[src/rtl/disp_spi_pkg.sv]
// disp_spi_pkg
// Shared definitions for the display SPI master: segment command codes
// (identical to the display's SPI decode), the master FSM state type,
// the frame length and a helper that builds the on-wire frame word.
package disp_spi_pkg;

    localparam int FRAME_BITS = 16;

    localparam logic [2:0] SPI_CMD_NONE = 3'd0;
    localparam logic [2:0] SEGMENT_0    = 3'd1;
    localparam logic [2:0] SEGMENT_1    = 3'd2;
    localparam logic [2:0] SEGMENT_2    = 3'd3;
    localparam logic [2:0] SEGMENT_3    = 3'd4;
    localparam logic [2:0] SEGMENT_4    = 3'd5;
    localparam logic [2:0] SEGMENT_5    = 3'd6;

    typedef enum logic [2:0] {
        ST_IDLE,
        ST_SETUP,
        ST_SHIFT_HI,
        ST_SHIFT_LO,
        ST_GAP
    } spi_state_e;

    // Command byte then data byte, both zero-padded, sent MSB first.
    function automatic logic [FRAME_BITS-1:0] spi_frame(input logic [2:0] c,
                                                        input logic [3:0] d);
        return {5'b0, c, 4'b0, d};
    endfunction

endpackage

[src/rtl/spi_half_tick.sv]
// spi_half_tick
// Loadable down-counter that measures one SCK half-period of DIV cycles.
// Ports:
//   clk   in  system clock
//   rst_n in  asynchronous active-low reset
//   load  in  restart the half-period (counter := DIV-1)
//   tick  out high during the last cycle of the half-period
// The counter parks at zero instead of wrapping, so tick stays high until
// the next load; the FSM loads on every phase change.
module spi_half_tick #(
    parameter int DIV = 6
) (
    input  logic clk,
    input  logic rst_n,
    input  logic load,
    output logic tick
);

    localparam int CW = $clog2(DIV);

    logic [CW-1:0] cnt_q, cnt_d;

    always_comb begin
        cnt_d = cnt_q;
        if (load) begin
            cnt_d = CW'(DIV - 1);
        end else if (cnt_q != '0) begin
            cnt_d = cnt_q - CW'(1);
        end
    end

    always_ff @(posedge clk or negedge rst_n) begin
        if (!rst_n) begin
            cnt_q <= '0;
        end else begin
            cnt_q <= cnt_d;
        end
    end

    assign tick = (cnt_q == '0);

endmodule

[src/rtl/disp_spi_master.sv]
// disp_spi_master
// SPI mode-0 master for the six-digit hex display. Each accepted
// (cmd, data) request becomes one 16-bit frame: {5'b0,cmd} then {4'b0,data}.
// Ports:
//   CLK_12_MHZ in  system clock
//   RST_N      in  asynchronous active-low reset
//   cmd_valid  in  request present
//   cmd_ready  out idle; request taken when cmd_valid && cmd_ready
//   cmd        in  segment command (1..6 = SEGMENT_0..5, 0 = none)
//   data       in  hex nibble for the selected digit
//   sck        out SPI clock, idles low
//   mosi       out SPI data, MSB first
//   ssel       out slave select, active low
//   miso       in  SPI data in
//   rx_data    out byte captured during the data byte of the last frame
//   done       out one-cycle pulse at frame completion
module disp_spi_master
    import disp_spi_pkg::*;
#(
    parameter int DIV = 6,
    parameter int GAP = 12
) (
    input  logic       CLK_12_MHZ,
    input  logic       RST_N,
    input  logic       cmd_valid,
    output logic       cmd_ready,
    input  logic [2:0] cmd,
    input  logic [3:0] data,
    output logic       sck,
    output logic       mosi,
    output logic       ssel,
    input  logic       miso,
    output logic [7:0] rx_data,
    output logic       done
);

    localparam int GW = (GAP > 1) ? $clog2(GAP) : 1;

    spi_state_e            state_q, state_d;
    // Bits still to send after the one currently on mosi.
    logic [FRAME_BITS-1:0] tx_q, tx_d;
    logic [FRAME_BITS-1:0] frame;
    logic [7:0]            rx_sh_q, rx_sh_d;
    logic [3:0]            bit_q, bit_d;
    logic [GW-1:0]         gap_q, gap_d;
    logic                  ready_q, ready_d;
    logic                  sck_q, sck_d;
    logic                  mosi_q, mosi_d;
    logic                  ssel_q, ssel_d;
    logic [7:0]            rx_data_q, rx_data_d;
    logic                  done_q, done_d;
    logic                  tick_load;
    logic                  tick;

    spi_half_tick #(.DIV(DIV)) u_half_tick (
        .clk   (CLK_12_MHZ),
        .rst_n (RST_N),
        .load  (tick_load),
        .tick  (tick)
    );

    assign frame = spi_frame(cmd, data);

    always_comb begin
        state_d   = state_q;
        tx_d      = tx_q;
        rx_sh_d   = rx_sh_q;
        bit_d     = bit_q;
        gap_d     = gap_q;
        ready_d   = ready_q;
        sck_d     = sck_q;
        mosi_d    = mosi_q;
        ssel_d    = ssel_q;
        rx_data_d = rx_data_q;
        done_d    = 1'b0;
        tick_load = 1'b0;

        case (state_q)
            ST_IDLE: begin
                if (cmd_valid && ready_q) begin
                    mosi_d    = frame[FRAME_BITS-1];
                    tx_d      = {frame[FRAME_BITS-2:0], 1'b0};
                    ssel_d    = 1'b0;
                    ready_d   = 1'b0;
                    bit_d     = 4'(FRAME_BITS - 1);
                    tick_load = 1'b1;
                    state_d   = ST_SETUP;
                end
            end
            ST_SETUP: begin
                if (tick) begin
                    sck_d     = 1'b1;
                    tick_load = 1'b1;
                    state_d   = ST_SHIFT_HI;
                end
            end
            ST_SHIFT_HI: begin
                // Sample miso at the end of the high phase, then present the
                // next bit together with the falling edge.
                if (tick) begin
                    rx_sh_d   = {rx_sh_q[6:0], miso};
                    mosi_d    = tx_q[FRAME_BITS-1];
                    tx_d      = {tx_q[FRAME_BITS-2:0], 1'b0};
                    sck_d     = 1'b0;
                    tick_load = 1'b1;
                    state_d   = ST_SHIFT_LO;
                end
            end
            ST_SHIFT_LO: begin
                if (tick) begin
                    if (bit_q == 4'd0) begin
                        ssel_d    = 1'b1;
                        mosi_d    = 1'b0;
                        rx_data_d = rx_sh_q;
                        done_d    = 1'b1;
                        gap_d     = GW'(GAP - 1);
                        state_d   = ST_GAP;
                    end else begin
                        bit_d     = bit_q - 4'd1;
                        sck_d     = 1'b1;
                        tick_load = 1'b1;
                        state_d   = ST_SHIFT_HI;
                    end
                end
            end
            ST_GAP: begin
                if (gap_q == '0) begin
                    ready_d = 1'b1;
                    state_d = ST_IDLE;
                end else begin
                    gap_d = gap_q - GW'(1);
                end
            end
            default: begin
                state_d = ST_IDLE;
            end
        endcase
    end

    always_ff @(posedge CLK_12_MHZ or negedge RST_N) begin
        if (!RST_N) begin
            state_q   <= ST_IDLE;
            tx_q      <= '0;
            rx_sh_q   <= '0;
            bit_q     <= '0;
            gap_q     <= '0;
            ready_q   <= 1'b1;
            sck_q     <= 1'b0;
            mosi_q    <= 1'b0;
            ssel_q    <= 1'b1;
            rx_data_q <= '0;
            done_q    <= 1'b0;
        end else begin
            state_q   <= state_d;
            tx_q      <= tx_d;
            rx_sh_q   <= rx_sh_d;
            bit_q     <= bit_d;
            gap_q     <= gap_d;
            ready_q   <= ready_d;
            sck_q     <= sck_d;
            mosi_q    <= mosi_d;
            ssel_q    <= ssel_d;
            rx_data_q <= rx_data_d;
            done_q    <= done_d;
        end
    end

    assign cmd_ready = ready_q;
    assign sck       = sck_q;
    assign mosi      = mosi_q;
    assign ssel      = ssel_q;
    assign rx_data   = rx_data_q;
    assign done      = done_q;

endmodule

[config.mk]
export PLATFORM = ihp-sg13g2
export DESIGN_NAME = disp_spi_master
export DESIGN_NICKNAME = d
export VERILOG_FILES = /design/src/rtl/disp_spi_pkg.sv /design/src/rtl/spi_half_tick.sv /design/src/rtl/disp_spi_master.sv
export SDC_FILE = /design/constraint.sdc
export NUM_CORES = 1
export LEC_CHECK = 0
export BUFFER_PORTS_ARGS = -buffer_cell sg13g2_buf_2
export CAP_MARGIN = 5
export CORE_UTILIZATION = 57
export CTS_CLUSTER_SIZE = 7
export DETAILED_ROUTE_END_ITERATION = 8
export GPL_TIMING_DRIVEN = 0
export PLACE_DENSITY = 0.82
export SLEW_MARGIN = 20
export SYNTH_ARGS = -nofsm -noshare
export SYNTH_HDL_FRONTEND = slang
export SYNTH_SLANG_ARGS = --single-unit
[constraint.sdc]
create_clock -name CLK_12_MHZ -period 1.2 [get_ports CLK_12_MHZ]
set_input_delay 0.24 -clock CLK_12_MHZ [delete_from_list [all_inputs] [get_ports CLK_12_MHZ]]
set_output_delay 0.24 -clock CLK_12_MHZ [all_outputs]
set_load 0.01 [all_outputs]
# ---- Yosys cells after proc, flatten, opt, wreduce, memory -nomap -nowiden
# Index checks and enable logic that the tools add are counted.
dict set report word_totals {
  register_bits 51
  latchBits 0
  ram_bits 0
  romBits 0
  inputBits 11
  elab_cells 94
  memories 0
}
dict set report op_classes {
  addsub 3
  multipliers 0
  n_div 0
  order_cmp 0
  n_eq_ne 12
  shift 0
  mux 43
  bitwise 0
  n_reduce_logical 24
}
# op n
set ops {}
lappend ops {{16-bit two-way mux} 2}
lappend ops {{16-bit one-hot mux with 2 select lines} 1}
lappend ops {{3-bit two-way mux} 8}
lappend ops {{4-bit two-way mux} 6}
lappend ops {{1-bit two-way mux} 18}
lappend ops {{2-bit inequality test (second input constant)} 8}
lappend ops {{4-bit one-hot mux with 2 select lines} 2}
lappend ops {{3-bit one-hot mux with 5 select lines} 1}
lappend ops {{5-bit AND reduction} 3}
lappend ops {{4-bit AND reduction} 3}
lappend ops {{2-bit nonzero test} 5}
lappend ops {{1-bit one-hot mux with 3 select lines} 3}
lappend ops {{3-bit AND reduction} 3}
lappend ops {{3-bit nonzero test} 3}
lappend ops {{4-bit logical NOT} 2}
lappend ops {{4-bit by 1-bit subtractor with 4-bit output (second input constant)} 2}
lappend ops {{3-bit by 2-bit equality test with 1-bit output (second input constant)} 2}
lappend ops {{3-bit logical NOT} 2}
lappend ops {{1-bit one-hot mux with 2 select lines} 2}
lappend ops {{3-bit by 1-bit equality test with 1-bit output (second input constant)} 1}
lappend ops {{3-bit equality test (second input constant)} 1}
lappend ops {{3-bit by 1-bit subtractor with 3-bit output (second input constant)} 1}
lappend ops {{2-bit AND reduction} 1}
lappend ops {{2-bit OR reduction} 1}
lappend ops {{1-bit logical AND} 1}

# ---- Logic depth before layout (Yosys ltp)
# Gate-level depths: netlist of the first run.
dict set report depth {
  depth_word 5
  ltp_mapped 7
}

# ---- Cells and area by module
# Synthesis of the first run repeated with hierarchy kept, for this count alone.
dict set report hier_totals {
  hier_cells 203
  hier_area_um2 4164.0
}
# module n_inst cells_per_inst area_each_um2 seq_area_each_um2
set by_module_without_submodules {}
lappend by_module_without_submodules {disp_spi_master 1 191 3935.4 2302.5}
lappend by_module_without_submodules {spi_half_tick 1 12 228.6 147.0}

# ---- Least setup slack after synthesis of the first run
# Ideal clock, no wire load.
dict set report synth_timing {
  path_kind {register to register}
  from {register state_q[2]}
  to {register rx_data_q[4], in the netlist rx_data[4]}
  setup_ns 0.118
  t_arrival_ns 0.905
  slack_ns 0.177
  stages_incl_launch_ff 6
  path_buffers 2
  synth_period_minus_slack_ns 1.023
  path_cell_list {dfrbpq_1 > nor4_2 > nand4_1 > buf_4 > buf_16 > mux2_1}
}
dict set report synth_via {
  elab_chain_cells 2
}
# item line_no
set synth_rtl {}
lappend synth_rtl {{start, declared} disp_spi_master.sv:39} ;# spi_state_e state_q, state_d;
lappend synth_rtl {{start signal, assigned} disp_spi_master.sv:154} ;# state_q <= state_d;
lappend synth_rtl {{3-bit by 2-bit equality test with 1-bit output} disp_spi_master.sv:78} ;# case (state_q)
lappend synth_rtl {{3-bit AND reduction (no line)} --}
lappend synth_rtl {{end signal, assigned} disp_spi_master.sv:163} ;# rx_data_q <= rx_data_d;
lappend synth_rtl {{end, declared} disp_spi_master.sv:50} ;# logic [7:0] rx_data_q, rx_data_d;
# Every way passes these cells.
# A chain may end at the register's enable or synchronous reset.

# ---- Final worst setup path of the first run
dict set report layout_timing {
  from {register u_half_tick.cnt_q[0]}
  to {register rx_sh_q[7]}
}
dict set report layout_via {
  elab_chain_cells 2
}
# item line_no
set layout_rtl {}
lappend layout_rtl {{start, declared} spi_half_tick.sv:21} ;# logic [CW-1:0] cnt_q, cnt_d;
lappend layout_rtl {{start signal, assigned} spi_half_tick.sv:36} ;# cnt_q <= cnt_d;
lappend layout_rtl {{3-bit logical NOT} spi_half_tick.sv:40} ;# assign tick = (cnt_q == '0);
lappend layout_rtl {{2-bit AND reduction (no line)} --}
lappend layout_rtl {{end signal, assigned} disp_spi_master.sv:156} ;# rx_sh_q <= rx_sh_d;
lappend layout_rtl {{end, declared} disp_spi_master.sv:43} ;# logic [7:0] rx_sh_q, rx_sh_d;
# Every way passes these cells.

==> out/metrics.yaml, run 1 <==
outcome:
  outcome: "completed"
setup_path:
  startpoint_type: "register"
  regToRegSetupSlack_ns: 0.05
  r2r_cells: 6
  endpoint_kind: "register"
  crit_type: "reg -> reg"
  reg2reg_from: "u_half_tick.cnt_q[0]"
  crit_required_ns: 1.31
  worstReg2RegEnd: "rx_sh_q[7]"
  cp.arrival_ns: 1.26
  path_max_fanout: 8
  cp-startpoint: "u_half_tick.cnt_q[0]"
floorplan:
  tapcell.inserted: 0
  rows: 22
  die_w_um: 120
  die-area_sq_mm: 0.0144
  die_h_um: 120
  coreArea_sq_mm: 0.00703
  initial_utilization_pct: 58.8
  ios: 24
grt:
  grt_overflow: 0
  grt_max_degree: 9
  grt_pass1_vias: 1606
  grtUsageTotal_pct: 6.31
  antenna_found_initial: 0
  grt_pass1_wl_um: 10000
timing:
  finalWorstSetupSlack_ns: 0.0510
  drv_slew: 0
  drv_fanout: 0
  finalCriticalPeriod_ns: 1.15
  finalCritPeriodShare_pct: 95.8
  worst_pin_slew_ns: 0.224
  setup_violations: 0
  maxSlewHeadroom_pct: 91.1
  rsz0062_at_grt: "no"
  fmax_ghz: 0.870
  skew_ns: 0.00668
  timing.final.hold_violations: 0
  final.setup.tns_ns: 0
flow_run:
  max-cap-violations: 0
hold_path:
  worstHoldStart: "miso"
  hold_class: "in -> reg"
  holdPathStages: 2
  hold_end: "rx_sh_q[0]"
drt:
  wire_per_inst_um: 24.5
  drc: 0
  vias: 1547
  drtIter0Drc: 71
  vias_per_cell: 6.19
  routed_wl_um: 6130
  postRouteAntennaNets: 0
  dr.pass1.iters: 4
synth:
  avgSynthCellArea_sq_um: 21.6
  yosys.area_share.simple_pct: 13.5
  synthTopCellsByArea: "dfrbpq_1 (59%), mux2_1 (14%), mux2_2 (2.4%), o21ai_1 (2.4%), a21oi_1 (2.2%)"
  synth_xor_xnor_area_share_pct: 0
  netlist_area_sq_mm: 0.00413
  synth_cells: 191
  synthMuxAreaShare_pct: 16.5
  syn-num-nets: 202
  yosysSeqAreaShare_pct: 59.3
  ys_ff_latch: 50
  synth-compound-area-share_pct: 5.75
  yosysWarnings: 1
  ys_types: 29
  synth_top_cell_area_share_pct: 59.3
  synth_comb_area_leader: "multiplexers"
  synth_top_cell_by_area: "dfrbpq_1"
finish:
  antenna_cells: 0
  multi_input_area_sq_mm: 0.00148
  fin_util_pct: 66.9
  final_cells: 250
  drive_gt1_share_pct: 23.2
  num-nets-final: 257
  seqCellArea_sq_mm: 0.00246
  fill_cells: 315
  syn_to_final_growth_pct: 13.7
pwr:
  power_density_mw_per_mm2: 1030
  total_power_mw: 4.83
  total_leakage_power_nw: 177
  irDropWorstVdd_mv: 8.70
placement:
  dpl.cell_count: 228
  io_buffers: 23
  hpwl_um: 4510
  post-place-ws_ns: -0.171
  place.gp.congestion: 0.467
cts:
  cts_buffer_depth: 2
  cts_root_buf: "buf_4"
  h-tree-depth: 3
  cts_tree: "done"
  clock_sinks: 50
  clk_latency_ns: 0.23
  clkSlewWorstSetupHoldPaths_ns: 0.05
  hold_buffers: 0
  cts_inserted_buffers: 9
## cells in the final DEF (no fill, tap or decap), drive strengths merged
cell type,instances
and3,1
and2,9
nor2b,1
a21o,2
o21ai,11
or4,2
buf,63
and4,1
a22oi,2
mux2,37
nand3,7
nor3,8
nand4,2
inv,17
a21oi,10
nand2,7
nor2,10
or2,1
nand2b,5
dfrbpq,50
nor4,4
## worst max-delay path, cell delays in order, from the launching register on
cell      delay, ns
dfrbpq_2       0.23
nor4_2         0.19
buf_1          0.13
nand3_1        0.09
buf_2          0.10
buf_2          0.13
mux2_1         0.16
## power breakdown
part	switching (mW)	internal, mW
logic	0.467	0.633
clock network	0.362	0.292
registers	0.212	2.86
## synthesized netlist by cell type, drive strengths merged
cell type and instances:
dfrbpq 50, mux2 37, inv 11, o21ai 11, a21oi 10, buf 10
nor2 10, and2 9, nor3 8, nand2 7, nand3 7, nand2b 5
nor4 4, a21o 2, a22oi 2, nand4 2, or4 2, and3 1
and4 1, nor2b 1, or2 1
## final cells by class
class,instances,share of cell area [%]
flip-flops and latches,50,52.3
multi-input cells,120,31.4
repair buffers,44,8.15
plain buffers,10,3.44
clock buffers,9,2.78
inverters,11,1.27
clock inverters,6,0.695
## worst max-delay path by stage
| stage | to | slack (ns) | cells past startpoint |
|---|---|---|---|
| 2_1_floorplan | rx_data[4] | 0.18 | 5 |
| 3_3_place_gp | rx_data[5] | 0.03 | 5 |
| 3_5_place_dp | rx_data[4] | -0.17 | 6 |
| 4_1_cts | rx_data[5] | 0.01 | 6 |
| 5_1_grt | rx_sh_q[7] | 0.002 | 6 |
| 6_report | rx_sh_q[7] | 0.05 | 6 |
## metrics by stage
stage | instance area (sq um) | hold slack [ns]
finish | 4700 | 0.204
global route | 4700 | 0.187
CTS | 4660 | 0.202
detailed placement | 4440 | 0.297
global placement | 4340 | 0.289
floorplan | 4130 | 0.278
## layer usage
metal   vias up  GRT usage [%]  wire length [um]
Metal5        -              0                 0
Metal4        0              0               164
Metal3       24           9.46              2650
Metal2      697           16.6              3320
Metal1      826              -                 -
## sequential cells by signal, indices dropped and copies added (netlist names)
signal,flops
cmd_ready,1
bit_q,4
rx_data,8
sck,1
gap_q,4
mosi,1
state_q,3
tx_q,15
done,1
u_half_tick.cnt_q,3
rx_sh_q,8
ssel,1
## cells by family after synthesis
| family | after synthesis |
|---|---|
| buf+inv | 21 |
| simple gates | 58 |
| mux | 37 |
| compound gates | 25 |
| flops | 50 |
## repair_timing
action,4_1_cts,5_1_grt
endpoints found under the setup margin,23,20
gates resized for setup,6,8
pin swaps,4,5
setup buffers,6,2
cloned,0,0
No activity file was read; power rests on OpenSTA's default activity.
==> run 2, diff against run 1 <==
--- a/config.mk
+++ b/config.mk
@@ -5,7 +5,7 @@
 export SDC_FILE = /design/constraint.sdc
 export NUM_CORES = 1
 export LEC_CHECK = 0
-export BUFFER_PORTS_ARGS = -buffer_cell sg13g2_buf_2
+export BUFFER_PORTS_ARGS = -buffer_cell sg13g2_buf_4
 export CAP_MARGIN = 5
 export CORE_UTILIZATION = 57
 export CTS_CLUSTER_SIZE = 7
==> out/metrics.yaml, run 2 (synthesized netlist as in run 1, its figures left out) <==
pwr:
  power_frac_comb_pct: 23.6  # +0.8 points
  p_int_mw: 3.82  # +0.86%
  total_power_mw: 4.86  # +0.58%
  power_density_mw_per_mm2: 1000  # -2.3%
  p_seq_share_pct: 63.1  # -0.6 points
  p_switching_mw: 1.04  # -0.43%
  irDropWorstVdd_mv: 6.57  # -24%
  swShare_pct: 21.3  # -0.22 points
  p_clk_share_pct: 13.4  # about the same
  total_leakage_power_nw: 173  # -2.1%
setup_path:
  path_common_cell: "buf_2"
  endpoint_kind: "register"
  crit_slowest_cell: "dfrbpq_2"
  cpPeakStageDelay_ns: 0.21  # -0.02 ns
  crit_family: "buffers and inverters"
  crit_required_ns: 1.32  # about the same
  cp_cell_sequence: "nor4_2, buf_2, nand4_1, buf_4, buf_16, buf_2, mux2_1"
  startpoint_type: "register"
  path_buf_inv: 4  # +1
  crit_type: "reg -> reg"
  cp.arrival_ns: 1.27  # about the same
  path_max_fanout: 8  # unchanged
drt:
  dr.pass1.iters: 4  # unchanged
  drc: 0  # unchanged
  wire_per_inst_um: 23.6  # -4.0%
  routed-wl-metal3_um: 2610  # -1.5%
  dr_wl_metal4_um: 69  # -58%
  vias: 1540  # -0.45%
  vias_per_cell: 6.06  # -2.0%
  wl_metal2_um: 3310  # -0.48%
  drtIter0Drc: 65  # -8.5%
  postRouteAntennaNets: 0  # unchanged
  routed_wl_um: 5980  # -2.5%
grt:
  grt_pass1_vias: 1576  # -1.9%
  grtUsageTotal_pct: 6.24  # -0.065 points
  grt_max_degree: 9  # unchanged
  grt_overflow: 0  # unchanged
  grt_pass1_wl_um: 9780  # -2.3%
  antenna_found_initial: 0  # unchanged
floorplan:
  initial_utilization_pct: 58.8  # unchanged
  ios: 24  # unchanged
  coreArea_sq_mm: 0.00703  # unchanged
  die-area_sq_mm: 0.0144  # unchanged
  die_h_um: 120  # unchanged
  tapcell.inserted: 0  # unchanged
  rows: 22  # unchanged
  die_w_um: 120  # unchanged
cts:
  cts_buffer_depth: 2  # unchanged
  clk_latency_ns: 0.24  # about the same
  cts_root_buf: "buf_4"
  cts_inserted_buffers: 9  # unchanged
  h-tree-depth: 3  # unchanged
  clock_sinks: 50  # unchanged
  hold_buffers: 0  # unchanged
  cts_tree: "done"
  clkSlewWorstSetupHoldPaths_ns: 0.05  # about the same
finish:
  antenna_cells: 0  # unchanged
  largest_reg_flops: 15  # unchanged
  final_common_cell: "dfrbpq_1"
  fill_cells: 305  # -3.2%
  syn_to_final_growth_pct: 17.1
  multi_input_area_sq_mm: 0.00148  # unchanged
  max_flop_register: "tx_q"
  final_cell_mix: "dfrbpq_1 (46), buf_4 (36), mux2_1 (32)"
  design_area_sq_mm: 0.00484  # +3.0%
  seqCellArea_sq_mm: 0.00246  # unchanged
  num-nets-final: 261  # +1.6%
  drive_gt1_share_pct: 22.8  # -0.37 points
flow_run:
  max-cap-violations: 0  # unchanged
placement:
  placed_area_sq_mm: 0.00457  # +3.0%
  hpwl_um: 4330  # -4.1%
  place.gp.congestion: 0.468  # +0.21%
  io_buffers: 23  # unchanged
timing:
  setup_violations: 0  # unchanged
  fmax_ghz: 0.870  # about the same
  drv_slew: 0  # unchanged
  finalCritPeriodShare_pct: 95.8  # about the same
  worst_pin_slew_ns: 0.232  # +0.00798 ns
  drv_fanout: 0  # unchanged
  finalCriticalPeriod_ns: 1.15  # +0.000449 ns
  maxSlewHeadroom_pct: 90.7  # -0.32 points
  final.setup.tns_ns: 0  # unchanged
  fin_hold_ws_ns: 0.195  # -0.00919 ns
  skew_ns: 0.00476  # -0.00192 ns
  timing.final.hold_violations: 0  # unchanged
hold_path:
  hold_class: "in -> reg"
outcome:
  outcome: "completed"
[run 2: cell count changes in the layout (fill, tap and decap cells not counted), sizes merged]
cell,before,now
buf,63,67
[run 2: metrics by stage]
stage / instances / setup slack (ns) / util (%)
floorplan: 191 / 0.177 / -
global placement: 214 / 0.0333 / 63.6
detailed placement: 229 / -0.163 / 65.1
CTS: 248 / 0.00374 / 67.9
global route: 254 / -0.0106 / 68.9
finish: 254 / 0.0505 / 68.9
[run 2: metal layers]
layer	part of all wire (%)	vias up	GRT usage, %
Metal1	-	833	-
Metal2	55	690	16.0
Metal5	0	-	0
Metal4	1.2	0	0
Metal3	44	17	9.69
[run 2: layout make-up]
cell class / instances / share of cell area [%]
clock buffer: 9 / 2.70
sequential: 50 / 50.8
inverter: 11 / 1.27
clock inverter: 6 / 0.675
multi-input combinational: 120 / 30.5
timing repair buffer: 48 / 10.9
buffer: 10 / 3.15
[run 2: worst paths after layout]
kind,startpoint,end,slack [ns],cells after the start
worst min register to register,sck,sck,0.31,2
max in group asynchronous,RST_N,tx_q[10],0.60,3
worst max register to register,u_half_tick.cnt_q[2],rx_data[5],0.05,7
min in group asynchronous,RST_N,u_half_tick.cnt_q[0],0.30,2
worst min-delay path,miso,rx_sh_q[0],0.20,2
worst max-delay path,u_half_tick.cnt_q[2],rx_data[5],0.05,7
[run 2: power groups by stage]
stage / sequential, mW / clock (mW) / combinational (mW)
after global placement: 3.09 / 0 / 0.998
after CTS: 3.07 / 0.671 / 1.09
after global routing: 3.11 / 0.731 / 1.26
after floorplan: 3.04 / 0 / 0.798
final: 3.06 / 0.649 / 1.15
after detailed placement: 3.10 / 0 / 1.05
[run 2: what timing repair did]
action | in CTS | in global routing
pin swaps | 3 | 4
setup buffers | 4 | 6
endpoints found under the setup margin | 23 | 25
resized for setup | 4 | 7
